## src/rtl/update_ij_index_gen_if.sv

```systemverilog
// rtl/update_ij_index_gen_if.sv - start/enable/index bundle between update_ij_index_gen and its consumer
interface update_ij_index_gen_if #(
    parameter int SIZE_ADDR = 8
) ();
    logic                 i_start;
    logic [SIZE_ADDR-1:0] i_num_elems;
    logic                 i_en_j;
    logic                 o_en_i;
    logic [SIZE_ADDR-1:0] o_value_i;
    logic                 o_done_i;
    logic                 o_en_j;
    logic [SIZE_ADDR-1:0] o_value_j;
    logic                 o_done_j;
    logic                 o_busy;

    modport master (
        output i_start, i_num_elems, i_en_j,
        input  o_en_i, o_value_i, o_done_i, o_en_j, o_value_j, o_done_j, o_busy
    );

    modport slave (
        input  i_start, i_num_elems, i_en_j,
        output o_en_i, o_value_i, o_done_i, o_en_j, o_value_j, o_done_j, o_busy
    );
endinterface

```

## src/rtl/update_ij_index_gen.sv

```systemverilog
// rtl/update_ij_index_gen.sv - triangular (i, j) pair generator; UPDATE_IJ_FULL_RANGE_EN selects the full N*N sweep
module update_ij_index_gen #(
    parameter int SIZE_ADDR = 8
) (
    input  logic                   clk,
    input  logic                   rst_n,
    update_ij_index_gen_if.slave   bus
);
    typedef enum logic [1:0] {I_IDLE, I_ISSUE, I_WAIT, I_DONE} i_state_e;
    typedef enum logic [1:0] {J_IDLE, J_RUN, J_DONE} j_state_e;

    localparam logic [SIZE_ADDR-1:0] ONE   = 1;
    localparam logic [SIZE_ADDR:0]   ONE_W = 1;

    i_state_e             i_state_q, i_state_d;
    j_state_e             j_state_q, j_state_d;
    logic [SIZE_ADDR-1:0] i_q, i_d;
    logic [SIZE_ADDR-1:0] j_q, j_d;
    logic [SIZE_ADDR-1:0] n_q, n_d;
    logic                 j_start_q;

    // One extra bit so i = 2^SIZE_ADDR-1 cannot wrap into a false non-empty range
    logic [SIZE_ADDR:0]   n_ext, i_inc, j_inc, j_first;

    assign n_ext = {1'b0, n_q};
    assign i_inc = {1'b0, i_q} + ONE_W;
    assign j_inc = {1'b0, j_q} + ONE_W;

`ifdef UPDATE_IJ_FULL_RANGE_EN
    assign j_first = '0;
`else
    assign j_first = i_inc;
`endif

    always_ff @(posedge clk or negedge rst_n) begin
        if (!rst_n) begin
            i_state_q <= I_IDLE;
            j_state_q <= J_IDLE;
            i_q       <= '0;
            j_q       <= '0;
            n_q       <= '0;
            j_start_q <= 1'b0;
        end else begin
            i_state_q <= i_state_d;
            j_state_q <= j_state_d;
            i_q       <= i_d;
            j_q       <= j_d;
            n_q       <= n_d;
            j_start_q <= (i_state_q == I_ISSUE);
        end
    end

    always_comb begin
        i_state_d = i_state_q;
        i_d       = i_q;
        n_d       = n_q;
        case (i_state_q)
            I_IDLE: begin
                if (bus.i_start) begin
                    n_d       = bus.i_num_elems;
                    i_d       = '0;
                    i_state_d = (bus.i_num_elems == '0) ? I_DONE : I_ISSUE;
                end
            end
            I_ISSUE: i_state_d = I_WAIT;
            I_WAIT: begin
                if (j_state_q == J_DONE) begin
                    if (i_inc == n_ext) begin
                        i_state_d = I_DONE;
                    end else begin
                        i_d       = i_q + ONE;
                        i_state_d = I_ISSUE;
                    end
                end
            end
            I_DONE:  i_state_d = I_IDLE;
            default: i_state_d = I_IDLE;
        endcase
    end

    // An empty inner range leaves j_q untouched so o_value_j keeps its last value
    always_comb begin
        j_state_d = j_state_q;
        j_d       = j_q;
        case (j_state_q)
            J_IDLE: begin
                if (j_start_q) begin
                    if (j_first >= n_ext) begin
                        j_state_d = J_DONE;
                    end else begin
                        j_d       = j_first[SIZE_ADDR-1:0];
                        j_state_d = J_RUN;
                    end
                end
            end
            J_RUN: begin
                if (bus.i_en_j) begin
                    if (j_inc == n_ext) begin
                        j_state_d = J_DONE;
                    end else begin
                        j_d = j_q + ONE;
                    end
                end
            end
            J_DONE:  j_state_d = J_IDLE;
            default: j_state_d = J_IDLE;
        endcase
    end

    assign bus.o_en_i    = (i_state_q == I_ISSUE);
    assign bus.o_value_i = i_q;
    assign bus.o_done_i  = (i_state_q == I_DONE);
    assign bus.o_busy    = (i_state_q != I_IDLE);
    assign bus.o_en_j    = (j_state_q == J_RUN) && bus.i_en_j;
    assign bus.o_value_j = j_q;
    assign bus.o_done_j  = (j_state_q == J_DONE);
endmodule

```

## src/flat_wrapper.sv

```systemverilog
// flat-port wrapper written by rule: the top's interface ports become plain ports
module update_ij_index_gen_flat 
#(
    parameter int SIZE_ADDR = 8
)
  (clk, rst_n, bus_i_start, bus_i_num_elems, bus_i_en_j, bus_o_en_i, bus_o_value_i, bus_o_done_i, bus_o_en_j, bus_o_value_j, bus_o_done_j, bus_o_busy);
  update_ij_index_gen_if #(.SIZE_ADDR(SIZE_ADDR)) bus_i ();
  input  logic clk;
  input  logic rst_n;
  input wire logic [$bits(bus_i.i_start)-1:0] bus_i_start;
  input wire logic [$bits(bus_i.i_num_elems)-1:0] bus_i_num_elems;
  input wire logic [$bits(bus_i.i_en_j)-1:0] bus_i_en_j;
  output wire logic [$bits(bus_i.o_en_i)-1:0] bus_o_en_i;
  output wire logic [$bits(bus_i.o_value_i)-1:0] bus_o_value_i;
  output wire logic [$bits(bus_i.o_done_i)-1:0] bus_o_done_i;
  output wire logic [$bits(bus_i.o_en_j)-1:0] bus_o_en_j;
  output wire logic [$bits(bus_i.o_value_j)-1:0] bus_o_value_j;
  output wire logic [$bits(bus_i.o_done_j)-1:0] bus_o_done_j;
  output wire logic [$bits(bus_i.o_busy)-1:0] bus_o_busy;
  assign bus_i.i_start = bus_i_start;
  assign bus_i.i_num_elems = bus_i_num_elems;
  assign bus_i.i_en_j = bus_i_en_j;
  assign bus_o_en_i = bus_i.o_en_i;
  assign bus_o_value_i = bus_i.o_value_i;
  assign bus_o_done_i = bus_i.o_done_i;
  assign bus_o_en_j = bus_i.o_en_j;
  assign bus_o_value_j = bus_i.o_value_j;
  assign bus_o_done_j = bus_i.o_done_j;
  assign bus_o_busy = bus_i.o_busy;
  update_ij_index_gen #(.SIZE_ADDR(SIZE_ADDR)) u_core (.clk(clk), .rst_n(rst_n), .bus(bus_i));
endmodule
```

## config.mk

```make
export PLATFORM = asap7
export DESIGN_NAME = update_ij_index_gen_flat
export DESIGN_NICKNAME = d
export VERILOG_FILES = /design/src/rtl/update_ij_index_gen_if.sv /design/src/rtl/update_ij_index_gen.sv /design/src/flat_wrapper.sv
export SDC_FILE = /design/constraint.sdc
export NUM_CORES = 1
export LEC_CHECK = 0
export BUFFER_PORTS_ARGS = -buffer_cell BUFx4_ASAP7_75t_R
export CAP_MARGIN = 20
export CORE_MARGIN = 1.2
export CORE_UTILIZATION = 25
export CORNER = WC
export CTS_CLUSTER_SIZE = 40
export DETAILED_ROUTE_END_ITERATION = 6
export GPL_ROUTABILITY_DRIVEN = 0
export SLEW_MARGIN = 20
export SYNTH_ARGS = -nofsm -noshare
export SYNTH_HDL_FRONTEND = slang
export SYNTH_SLANG_ARGS = --single-unit
```

## constraint.sdc

```tcl
# times in ps, capacitances in fF
create_clock -name clk -period 780 [get_ports clk]
set_input_delay 39 -clock clk [delete_from_list [all_inputs] [get_ports clk]]
set_output_delay 39 -clock clk [all_outputs]
set_load 2 [all_outputs]
```

## asap7_excerpts/config.mk

```make
# Some lines of asap7/config.mk
# A value set with ?= is a default, which the design's own settings replace.
export DONT_USE_CELLS          = *x1p*_ASAP7* *xp*_ASAP7*
export DONT_USE_CELLS          += SDF* ICG*
export IO_PLACER_H             ?= M4
export IO_PLACER_V             ?= M5
export PLACE_DENSITY ?= 0.60
export MIN_ROUTING_LAYER       ?= M2
export MIN_CLK_ROUTING_LAYER   ?= M4
export MAX_ROUTING_LAYER       ?= M7
```

## asap7_excerpts/tech.lef

```lef
# Some lines of asap7/lef/asap7_tech_1x_201209.lef
LAYER M2
  TYPE ROUTING ;
  DIRECTION HORIZONTAL ;
  WIDTH 0.018 ;
  PITCH 0.045 0.036 ;
END M2
LAYER M3
  TYPE ROUTING ;
  DIRECTION VERTICAL ;
  PITCH 0.036 ;
  WIDTH 0.018 ;
END M3
LAYER M4
  TYPE ROUTING ;
  DIRECTION HORIZONTAL ;
  PITCH 0.048 ;
  WIDTH 0.024 ;
END M4
LAYER M5
  TYPE ROUTING ;
  DIRECTION VERTICAL ;
  PITCH 0.048 ;
  WIDTH 0.024 ;
END M5
LAYER M6
  TYPE ROUTING ;
  DIRECTION HORIZONTAL ;
  PITCH 0.064 ;
  WIDTH 0.032 ;
END M6
LAYER M7
  TYPE ROUTING ;
  DIRECTION VERTICAL ;
  PITCH 0.064 ;
  WIDTH 0.032 ;
  TYPE ROUTING ;
  DIRECTION VERTICAL ;
END M7
# Some lines of asap7/lef/asap7sc7p5t_28_R_1x_220121a.lef
SITE asap7sc7p5t
  CLASS CORE ;
  SIZE 0.054 BY 0.270 ;
END asap7sc7p5t
```

## asap7_excerpts/setRC.tcl

```tcl
# Some lines of asap7/setRC.tcl
# kohm/um and fF/um, for estimates until the routed wires are extracted.
set_layer_rc -layer M2 -resistance 4.62311E-02 -capacitance 1.84542E-01
set_layer_rc -layer M3 -resistance 3.63251E-02 -capacitance 1.53955E-01
set_layer_rc -layer M4 -resistance 2.03083E-02 -capacitance 1.89434E-01
set_layer_rc -layer M5 -resistance 1.93005E-02 -capacitance 1.71593E-01
set_layer_rc -layer M6 -resistance 1.18619E-02 -capacitance 1.76146E-01
set_layer_rc -layer M7 -resistance 1.25311E-02 -capacitance 1.47030E-01
set_wire_rc -signal -resistance 3.23151E-02 -capacitance 1.73323E-01
set_wire_rc -clock -resistance 5.13971E-02 -capacitance 1.44549E-01
```

## asap7_excerpts/cells.lib

```liberty
/* An excerpt, not the whole library; the values are those that the flow read. It holds, for a
   selection of cell families, the type with the most total area after synthesis of run 1. Some
   cells of the worst setup path after layout of run 1 are included. Delay tables are given for some
   arcs of that path, cut to the rows and columns near its slews and loads. Of an arc's conditions,
   only those that set its delay on the path are kept. The other tables are samples, cut to their
   first index points. All files have the units and conditions of the first. Other cells, attributes
   and tables are omitted. */
/* asap7/lib/NLDM/asap7sc7p5t_AO_RVT_SS_nldm_211120.lib.gz */
library (asap7sc7p5t_AO_RVT_SS_nldm_211120) {
  delay_model : table_lookup;
  capacitive_load_unit (1,ff);
  leakage_power_unit : "1pW";
  time_unit : "1ps";
  voltage_unit : "1V";
  input_threshold_pct_fall : 50;
  input_threshold_pct_rise : 50;
  nom_temperature : 100;
  nom_voltage : 0.63;
  output_threshold_pct_fall : 50;
  output_threshold_pct_rise : 50;
  slew_lower_threshold_pct_fall : 10;
  slew_lower_threshold_pct_rise : 10;
  slew_upper_threshold_pct_fall : 90;
  slew_upper_threshold_pct_rise : 90;
  operating_conditions (PVT_0P63V_100C) {
    process : 1;
    temperature : 100;
    voltage : 0.63;
  }
  lu_table_template (delay_template_7x7_x1) {
    variable_1 : input_net_transition;
    variable_2 : total_output_net_capacitance;
  }
  power_lut_template (power_template_7x7_x1) {
    variable_1 : input_transition_time;
    variable_2 : total_output_net_capacitance;
  }
  cell (AO21x1_ASAP7_75t_R) {
    area : 0.08748;
    leakage_power () {
      value : 1595.57;
    }
    pin (Y) {
      direction : output;
      function : "(A1 * A2) + (B)";
      max_capacitance : 46.08;
      internal_power () {
        related_pin : "B";
        when : "(!A1 * !A2)";
        rise_power (power_template_7x7_x1) {
          index_1 ("5, 10, 20");
          index_2 ("0.72, 1.44, 2.88");
          values ( \
            "0.0825674, 0.085276, 0.087346", \
            "0.0801757, 0.0829891, 0.0852547", \
            "0.0757783, 0.0782676, 0.0810863" \
          );
        }
      }
    }
    pin (A1) {
      direction : input;
      capacitance : 0.514506;
      rise_capacitance : 0.514506;
      fall_capacitance : 0.50706;
    }
    pin (A2) {
      direction : input;
      capacitance : 0.528252;
      rise_capacitance : 0.528014;
      fall_capacitance : 0.528252;
    }
    pin (B) {
      direction : input;
      capacitance : 0.529141;
      rise_capacitance : 0.525341;
      fall_capacitance : 0.529141;
    }
  }
  cell (AOI211x1_ASAP7_75t_R) {
    area : 0.17496;
    pin (Y) {
      direction : output;
      function : "(!A1 * !B * !C) + (!A2 * !B * !C)";
      max_capacitance : 46.08;
      timing () {
        related_pin : "A2";
        timing_sense : negative_unate;
        timing_type : combinational;
        cell_rise (delay_template_7x7_x1) {
          index_1 ("10, 20, 40");
          index_2 ("2.88, 5.76");
          values ( \
            "41.8912, 69.2048", \
            "44.0555, 71.4558", \
            "47.775, 75.2598" \
          );
        }
      }
    }
    pin (A1) {
      direction : input;
      capacitance : 0.760731;
      rise_capacitance : 0.758134;
      fall_capacitance : 0.760731;
    }
    pin (A2) {
      direction : input;
      capacitance : 0.842862;
      rise_capacitance : 0.833361;
      fall_capacitance : 0.842862;
    }
    pin (B) {
      direction : input;
      capacitance : 0.820116;
      rise_capacitance : 0.811382;
      fall_capacitance : 0.820116;
    }
    pin (C) {
      direction : input;
      capacitance : 0.904409;
      rise_capacitance : 0.904409;
      fall_capacitance : 0.901558;
    }
  }
}
/* asap7/lib/NLDM/asap7sc7p5t_INVBUF_RVT_SS_nldm_220122.lib.gz */
library (asap7sc7p5t_INVBUF_RVT_SS_nldm_211120) {
  lu_table_template (delay_template_7x7_x1) {
    variable_1 : input_net_transition;
    variable_2 : total_output_net_capacitance;
  }
  cell (INVx1_ASAP7_75t_R) {
    area : 0.04374;
    pin (Y) {
      direction : output;
      function : "!A";
      max_capacitance : 46.08;
      timing () {
        related_pin : "A";
        timing_sense : negative_unate;
        timing_type : combinational;
        cell_rise (delay_template_7x7_x1) {
          index_1 ("20, 40, 80, 160");
          index_2 ("1.44, 2.88");
          values ( \
            "20.0288, 29.3156", \
            "26.8262, 36.9058", \
            "36.0015, 49.924", \
            "47.861, 67.3146" \
          );
        }
      }
    }
    pin (A) {
      direction : input;
      capacitance : 0.578766;
      rise_capacitance : 0.578766;
      fall_capacitance : 0.578112;
    }
  }
}
/* asap7/lib/NLDM/asap7sc7p5t_OA_RVT_SS_nldm_211120.lib.gz */
library (asap7sc7p5t_OA_RVT_SS_nldm_211120) {
  lu_table_template (delay_template_7x7_x1) {
    variable_1 : input_net_transition;
    variable_2 : total_output_net_capacitance;
  }
  cell (OA211x2_ASAP7_75t_R) {
    area : 0.11664;
    pin (Y) {
      direction : output;
      function : "(A1 * B * C) + (A2 * B * C)";
      max_capacitance : 92.16;
      timing () {
        related_pin : "C";
        timing_sense : positive_unate;
        timing_type : combinational;
        when : "(A1 * A2 * B)";
        cell_fall (delay_template_7x7_x1) {
          index_1 ("20, 40");
          index_2 ("1.44, 2.88, 5.76");
          values ( \
            "60.2558, 66.5479, 76.3532", \
            "67.6786, 73.9354, 83.786" \
          );
        }
      }
    }
    pin (A1) {
      direction : input;
      capacitance : 0.452518;
      rise_capacitance : 0.450054;
      fall_capacitance : 0.452518;
    }
    pin (A2) {
      direction : input;
      capacitance : 0.481403;
      rise_capacitance : 0.481403;
      fall_capacitance : 0.480953;
    }
    pin (B) {
      direction : input;
      capacitance : 0.364942;
      rise_capacitance : 0.364942;
      fall_capacitance : 0.359935;
    }
    pin (C) {
      direction : input;
      capacitance : 0.375156;
      rise_capacitance : 0.375156;
      fall_capacitance : 0.368269;
    }
  }
}
/* asap7/lib/NLDM/asap7sc7p5t_SEQ_RVT_SS_nldm_220123.lib */
library (asap7sc7p5t_SEQ_RVT_SS_nldm_220123) {
  lu_table_template (delay_template_7x7) {
    variable_1 : input_net_transition;
    variable_2 : total_output_net_capacitance;
  }
  power_lut_template (passive_power_template_7x1) {
    variable_1 : input_transition_time;
  }
  cell (DFFASRHQNx1_ASAP7_75t_R) {
    area : 0.37908;
    leakage_power () {
      value : 4004.39;
    }
    pin (QN) {
      direction : output;
      function : "IQN";
      max_capacitance : 46.08;
      timing () {
        related_pin : "CLK";
        timing_sense : non_unate;
        timing_type : rising_edge;
        cell_fall (delay_template_7x7) {
          index_1 ("20, 40, 80");
          index_2 ("2.88, 5.76");
          values ( \
            "109.433, 129.978", \
            "116.347, 136.878", \
            "127.4, 147.952" \
          );
        }
      }
    }
    pin (CLK) {
      direction : input;
      capacitance : 0.433982;
      rise_capacitance : 0.433982;
      fall_capacitance : 0.433396;
      internal_power () {
        when : "(!D * !RESETN * !SETN * !QN)";
        rise_power (passive_power_template_7x1) {
          index_1 ("5, 10, 20");
          values ( \
            "0.212268, 0.210696, 0.208206" \
          );
        }
      }
    }
    pin (D) {
      direction : input;
      capacitance : 0.527811;
      rise_capacitance : 0.527811;
      fall_capacitance : 0.521693;
    }
    pin (RESETN) {
      direction : input;
      capacitance : 0.704025;
      rise_capacitance : 0.704025;
      fall_capacitance : 0.701066;
    }
    pin (SETN) {
      direction : input;
      capacitance : 1.02641;
      rise_capacitance : 1.02641;
      fall_capacitance : 1.0259;
    }
    ff (IQN,IQNN) {
      clear : "!SETN";
      clocked_on : "CLK";
      next_state : "!D";
      preset : "!RESETN";
    }
  }
}
/* asap7/lib/NLDM/asap7sc7p5t_SIMPLE_RVT_SS_nldm_211120.lib.gz */
library (asap7sc7p5t_SIMPLE_RVT_SS_nldm_211120) {
  lu_table_template (delay_template_7x7_x1) {
    variable_1 : input_net_transition;
    variable_2 : total_output_net_capacitance;
  }
  cell (FAx1_ASAP7_75t_R) {
    area : 0.20412;
    pin (CON) {
      direction : output;
      function : "(!A * !B) + (!A * !CI) + (!B * !CI)";
      max_capacitance : 46.08;
    }
    pin (SN) {
      direction : output;
      function : "(A * B * !CI) + (A * !B * CI) + (!A * B * CI) + (!A * !B * !CI)";
      max_capacitance : 46.08;
      timing () {
        related_pin : "B";
        timing_sense : positive_unate;
        timing_type : combinational;
        when : "(A * !CI)";
        cell_rise (delay_template_7x7_x1) {
          index_1 ("20, 40, 80");
          index_2 ("0.72, 1.44");
          values ( \
            "54.1631, 74.5127", \
            "60.6575, 80.8915", \
            "72.531, 94.2804" \
          );
        }
      }
    }
    pin (A) {
      direction : input;
      capacitance : 1.68142;
      rise_capacitance : 1.68142;
      fall_capacitance : 1.67812;
    }
    pin (B) {
      direction : input;
      capacitance : 1.83977;
      rise_capacitance : 1.83875;
      fall_capacitance : 1.83977;
    }
    pin (CI) {
      direction : input;
      capacitance : 1.3961;
      rise_capacitance : 1.3915;
      fall_capacitance : 1.3961;
    }
  }
  cell (OR5x1_ASAP7_75t_R) {
    area : 0.11664;
    pin (Y) {
      direction : output;
      function : "(A) + (B) + (C) + (D) + (E)";
      max_capacitance : 46.08;
      timing () {
        related_pin : "C";
        timing_sense : positive_unate;
        timing_type : combinational;
        cell_fall (delay_template_7x7_x1) {
          index_1 ("80, 160");
          index_2 ("1.44, 2.88, 5.76");
          values ( \
            "87.1486, 98.3086, 116.329", \
            "96.6654, 108.36, 126.848" \
          );
        }
      }
    }
    pin (A) {
      direction : input;
      capacitance : 0.483058;
      rise_capacitance : 0.483058;
      fall_capacitance : 0.480976;
    }
    pin (B) {
      direction : input;
      capacitance : 0.434739;
      rise_capacitance : 0.428503;
      fall_capacitance : 0.434739;
    }
    pin (C) {
      direction : input;
      capacitance : 0.433194;
      rise_capacitance : 0.425076;
      fall_capacitance : 0.433194;
    }
    pin (D) {
      direction : input;
      capacitance : 0.434474;
      rise_capacitance : 0.424912;
      fall_capacitance : 0.434474;
    }
    pin (E) {
      direction : input;
      capacitance : 0.47167;
      rise_capacitance : 0.461119;
      fall_capacitance : 0.47167;
    }
  }
  cell (XNOR2x2_ASAP7_75t_R) {
    area : 0.16038;
    leakage_power () {
      value : 3279.96;
    }
    pin (Y) {
      direction : output;
      function : "(A * B) + (!A * !B)";
      max_capacitance : 92.16;
    }
    pin (A) {
      direction : input;
      capacitance : 0.902191;
      rise_capacitance : 0.901377;
      fall_capacitance : 0.902191;
    }
    pin (B) {
      direction : input;
      capacitance : 0.858791;
      rise_capacitance : 0.858791;
      fall_capacitance : 0.773648;
    }
  }
}
```

The excerpt's cells in the synthesized netlist of run 1
cells by type
  cell type         count  area (µm²)
  DFFASRHQNx1       29     10.993
  AO21x1            27     2.362
  XNOR2x2           12     1.925
  INVx1             30     1.312
  OA211x2           8      0.933
  AOI211x1          4      0.700
  OR5x1             4      0.467
  FAx1              1      0.204
  other types (33)  179    18.837
  all cells         294    37.733

Cell delays on the worst setup path of the routed design of run 1
Loads are pin plus wire capacitance. Wire resistance can move a delay away from a plain table lookup.

start of the path
  path type = reg-to-reg
  launch clock arrival = 78.9 ps

arcs
  cell type    timing arc  edge in and out  input wire delay (ps)  input transition (ps)  fanout  load capacitance (fF)  cell delay (ps)
  DFFASRHQNx1  CLK to QN   rise to fall     0.0                    30.0                   7       5.54                   131.6
  OR5x1        C to Y      fall to fall     0.5                    87.2                   2       1.51                   88.5
  OR3x1        C to Y      fall to fall     0.2                    35.7                   6       4.53                   72.4
  INVx1        A to Y      fall to rise     0.2                    59.7                   2       2.67                   41.6
  FAx1         B to SN     rise to rise     0.1                    52.4                   2       1.31                   81.3
  INVx1        A to Y      rise to fall     0.1                    91.0                   2       1.01                   28.8
  OA211x2      C to Y      fall to fall     0.0                    30.8                   3       2.75                   69.9
  AOI211x1     A2 to Y     fall to rise     0.2                    31.1                   4       3.05                   47.6
  AO21x2       A2 to Y     rise to rise     0.3                    81.2                   4       4.24                   60.9
  AO211x2      A1 to Y     rise to rise     0.2                    40.2                   1       0.69                   47.0

at the end point
  data arrival time = 750.2 ps
  required time = 832.0 ps
  setup slack = 81.8 ps

==> impl_metrics.toml, run 1 <==
[status]
status = "completed"

[floorplan]
die_h_microns = 14.7
die-area_sq_um = 216
initial_core_util_pct = 26.0
die_w_microns = 14.7
io_pins = 33
core_sq_um = 145
fp-row-count = 44

[clocking]
clock_latency_ps = 79
htree_levels = 2
cts.sinks = 29
cts_setup_buffers = 0
clk_pin_slew_ps = 30
root_buffer = "BUFx4"
cts_tree = "done"
cts_buffers = 5
clockBufferDepth = 2
cts_resized = 0

[sta]
finalHoldViolations = 0
fin_skew_ps = 4.37
setup_tns_ps = 0
slew_headroom_pct = 30.0
period_share_pct = 89.5
worstMarginPinSlew_ps = 224
fin_crit_ps = 698
hold_slack_ps = 15.5
slew_viol_final = 0
timing.final.ws_setup_ps = 81.8
finalSetupViolCount = 0
rsz0062_at_grt = "no"
max_freq_mhz = 1430

[placed_design]
dp_slack_ps = 91.6
place_area_sq_um = 43.0
io_buffer_count = 32
hpwl_microns = 674
placed_cells = 423

[cells_and_area]
fin_area_sq_um = 44.6
layout_commonest_cell = "BUFx4"
fillCellCount = 705
syn_to_final_growth_pct = 18.1
layout.nets = 366
layout_common_cells = "BUFx4, INVx1, DFFASRHQNx1, TIEHIx1, AO21x1"
final_cells = 441
multi_input_area_sq_um = 23.4
drive_gt1_share_pct = 37.1
final_util_pct = 30.7
diodes = 0
regArea_sq_um = 11.0

[yosys]
synth_area_sq_um = 37.7
syn_inst = 294
ys_seq_area_share_pct = 29.1
synth_ff_type = "DFFASRHQNx1"
async_flop_share_pct = 100
yosysWarnings = 1
synthDistinctLibCells = 41
avgSynthCellArea_sq_um = 0.128
ys_seq_elements = 29

[power]
p_leak_nw = 472
p_per_area_mw_per_mm2 = 6050
vdd_ir_drop_max_uv = 1230
power.total_mw = 0.270

[critical_path]
worst-setup-path-type = "flop to flop"
crit_required_ps = 832
crit_fanout = 7
cp-start-kind = "flop"
cp_data_arrival_time_ps = 750
crit_path_end_kind = "flop"

[route]
vias = 2876
drt-vias-per-instance = 6.52
wl_microns = 873
drc = 0
dr.pass1.iters = 2
drtIter0Drc = 92
wl_per_cell_microns = 1.98
postRouteAntennaNets = 0

[global_route]
grt_usage_pct = 5.07
overflow = 0
grt_pass1_vias = 2768
grt_max_degree = 26
grt_pass1_wl_microns = 1390

[min_path]
min_path_type = "input port to asynchronous set/reset pin"

[run]
drv_cap = 0
## state kept, by name, indices dropped and copies added (netlist names)
name,cells
u_core.bus.o_value_i,8
u_core.n_q,8
u_core.i_state_q,2
u_core.j_start_q,1
u_core.bus.o_value_j,8
u_core.j_state_q,2
## routing by layer
layer	up-vias	GRT usage [%]	routed length, microns
M6	0	0	0
M1	1098	-	-
M3	169	9.75	411
M7	-	0	0
M4	19	1.87	79
M2	1588	12.2	370
M5	2	0.832	11
## layout make-up
cell class / count / share of cell area (%)
sequential: 29 / 24.7
clock buffer: 6 / 1.60
multi-input combinational: 212 / 52.4
timing repair buffer: 46 / 9.62
tap: 88 / 5.76
inverter: 30 / 2.94
tie: 29 / 2.85
clock inverter: 1 / 0.164
## path summary, 6_finish.rpt
check / from / endpoint / slack, ps / depth (start not counted)
min in group clk: bus_i_start / u_core.i_state_q[1] / 19 / 4
min reg2reg: u_core.i_state_q[1] / u_core.i_state_q[1] / 107 / 1
max reg2reg: u_core.bus.o_value_i[2] / u_core.bus.o_value_j[7] / 82 / 9
max: u_core.bus.o_value_i[2] / u_core.bus.o_value_j[7] / 82 / 9
min: rst_n / u_core.j_state_q[0] / 16 / 3
max in group asynchronous: rst_n / u_core.j_state_q[1] / 680 / 4
## synth_stat cells, types with 5 or more instances
library cell	n	area, sq um
AO21x1	27	2.36
NAND2x1	13	1.14
AND3x1	10	0.875
XNOR2x2	12	1.92
AND2x2	17	1.49
INVx1	30	1.31
DFFASRHQNx1	29	11.0
OR3x1	18	1.57
NOR2x1	19	1.66
OR2x2	9	0.787
OR4x1	8	0.816
BUFx2	14	1.02
AO211x2	5	1.17
OA21x2	16	1.63
OA211x2	8	0.933
XOR2x2	5	0.802
AOI21x1	8	0.933
## power breakdown
part	internal [mW]	switching (mW)
logic	0.0941	0.0734
clock network	0.0136	0.0126
registers	0.0501	0.0255
total	0.158	0.112
## cells by family (layout without fill, tap and decap cells)
kind of cell,Yosys count,after routing,share of synthesized area (%)
AND/OR/NAND/NOR,106,106,26.2
AO/OA/AOI/OAI,86,86,27.0
buffers and inverters,52,83,8.85
flip-flops,29,29,29.1
XOR/XNOR,19,19,8.15
adder cells (fa/ha/maj),1,1,0.541
other,1,29,0.116
## critical path, stage by stage, from the launching register on
cell         delay, ps
DFFASRHQNx1        132
OR5x1               88
OR3x1               72
INVx1               42
FAx1                81
INVx1               29
OA211x2             70
AOI211x1            48
AO21x2              61
AO211x2             47
## what timing repair did
| item | 4_1_cts | 5_1_grt |
|---|---|---|
| endpoints found under the hold margin | 36 | 1 |
| setup endpoints to repair | 0 | 0 |
| hold buffers | 10 | 1 |
No activity file was read; power rests on OpenSTA's default activity.
==> inputs of run 2 (changes only) <==
PLACE_DENSITY_LB_ADDON = 0.08   (was unset)
==> run 2 against run 1 <==
Critical path depth stayed put. Sequential cell count stayed put. Critical path type unchanged. Largest cell class unchanged. Worst setup slack better by 4.9 ps. Routed wire length is 6.3% higher.
==> impl_metrics.toml, run 2 (same netlist as run 1, synthesis figures left out) <==
[floorplan]
die_w_microns = 14.7
die-area_sq_um = 216
core_sq_um = 145
io_pins = 33
fp-row-count = 44
die_h_microns = 14.7
initial_core_util_pct = 26.0

[power]
pwr-share-seq_pct = 28.0
p_leak_nw = 474
pwr-share-comb_pct = 62.4
power.share.clock_pct = 9.7
internal_power_mw = 0.158
p_per_area_mw_per_mm2 = 6040
vdd_ir_drop_max_uv = 1130
switching_share_pct = 41.2
p_sw_mw = 0.111

[global_route]
grt_use_m2_pct = 12.6
use_m3_pct = 10.5
grt_pass1_wl_microns = 1410
overflow = 0
grt-busiest-layer = "M2"
grt_pass1_vias = 2585
grt_usage_pct = 5.38
grt_use_m4_pct = 1.76
grt_max_degree = 28

[cells_and_area]
syn_to_final_growth_pct = 18.5
drive_gt1_share_pct = 37.5
multi_input_area_sq_um = 23.4
diodes = 0
regArea_sq_um = 11.0
layout_common_cells = "BUFx4, INVx1, DFFASRHQNx1, TIEHIx1, AO21x1"
layout_commonest_cell = "BUFx4"
fillCellCount = 711
layout.nets = 368

[critical_path]
cp-start-kind = "flop"
crit_path_frequent_cell = "INVx1"
cp_data_arrival_time_ps = 745
cpPeakStageDelay_ps = 124
critical_path_buf_inv_count = 2
crit_slowest_cell = "DFFASRHQNx1"
crit_path_end_kind = "flop"
path_cells = "OR5x1 > OR3x1 > INVx1 > FAx1 > INVx1 > OA211x2 > AOI211x1 > AO21x2 > AO211x2"
cp_top_family = "compound AO/OA/AOI/OAI gates"
worst-setup-path-type = "flop to flop"
crit_required_ps = 832
crit_fanout = 6

[clocking]
clock_latency_ps = 79
cts_setup_buffers = 0
root_buffer = "BUFx4"
cts.sinks = 29
cts_resized = 0
clockBufferDepth = 2
hold_buffers = 11
htree_levels = 2
cts_buffers = 5
cts_tree = "done"
clk_pin_slew_ps = 30

[sta]
finalSetupViolCount = 0
period_share_pct = 88.9
slew_viol_final = 0
rsz0062_at_grt = "no"
hold_slack_ps = 16.7
setup_tns_ps = 0
finalHoldViolations = 0
worstMarginPinSlew_ps = 219
fin_skew_ps = 4.62
slew_headroom_pct = 31.7
max_freq_mhz = 1440
fin_crit_ps = 693

[route]
drt-vias-per-instance = 6.39
wl_per_cell_microns = 2.09
wl_microns = 928
drc = 0
postRouteAntennaNets = 0
drtIter0Drc = 41
dr_wl_m4_microns = 59
vias = 2830
m3_length_microns = 439
wl_m2_microns = 413
dr.pass1.iters = 2

[run]
drv_cap = 0

[placed_design]
io_buffer_count = 32
hpwl_microns = 736

[status]
status = "completed"

[min_path]
min_path_type = "input port to asynchronous set/reset pin"
## run 2: changes by cell type in the layout (fill, tap and decap cells not counted)
cell   change
BUFx2      +2
## run 2: power groups by stage
| stage | clock (mW) | combinational (mW) | sequential [mW] |
|---|---|---|---|
| floorplan | 0 | 0.156 | 0.0624 |
| global placement | 0 | 0.170 | 0.0769 |
| detailed placement | 0 | 0.170 | 0.0766 |
| CTS | 0.0270 | 0.170 | 0.0759 |
| global route | 0.0284 | 0.177 | 0.0777 |
| finish | 0.0261 | 0.168 | 0.0755 |
## run 2: routing by layer
layer / up-vias / part of all wire, %
M7: - / 0
M6: 0 / 0
M5: 0 / 1.6
M4: 18 / 6.4
M3: 116 / 47
M2: 1592 / 45
M1: 1104 / -
## run 2: final timing paths
check,from,end,slack (ps),cells after the start
max in group asynchronous,rst_n,u_core.bus.o_value_j[7],681,4
min reg2reg,u_core.i_state_q[1],u_core.i_state_q[1],109,1
min,rst_n,u_core.j_state_q[1],17,3
min in group clk,bus_i_start,u_core.i_state_q[1],20,4
max,u_core.bus.o_value_i[3],u_core.bus.o_value_j[7],87,9
max reg2reg,u_core.bus.o_value_i[3],u_core.bus.o_value_j[7],87,9
## run 2: per-stage QoR
step	total power, mW	instance area, sq um	util [%]	setup WS (ps)	instances
3_5_place_dp	0.246	43.1	29.7	91.6	425
5_1_grt	0.284	44.7	30.8	64.6	443
2_1_floorplan	0.218	39.0	-	129	322
4_1_cts	0.273	44.7	30.8	87.2	443
6_report	0.270	44.7	30.8	86.6	443
3_3_place_gp	0.247	43.1	29.7	103	425
## run 2: layout make-up
cell class / instances / share of cell area, %
timing repair buffer: 48 / 9.91
tie: 29 / 2.84
multi-input combinational: 212 / 52.2
clock buffer: 6 / 1.60
clock inverter: 1 / 0.163
tap: 88 / 5.74
sequential: 29 / 24.6
inverter: 30 / 2.93
## run 2: tightest hold or removal path, cell delays in order
cell   delay (ps)
BUFx2          19
BUFx2          23
BUFx4          61
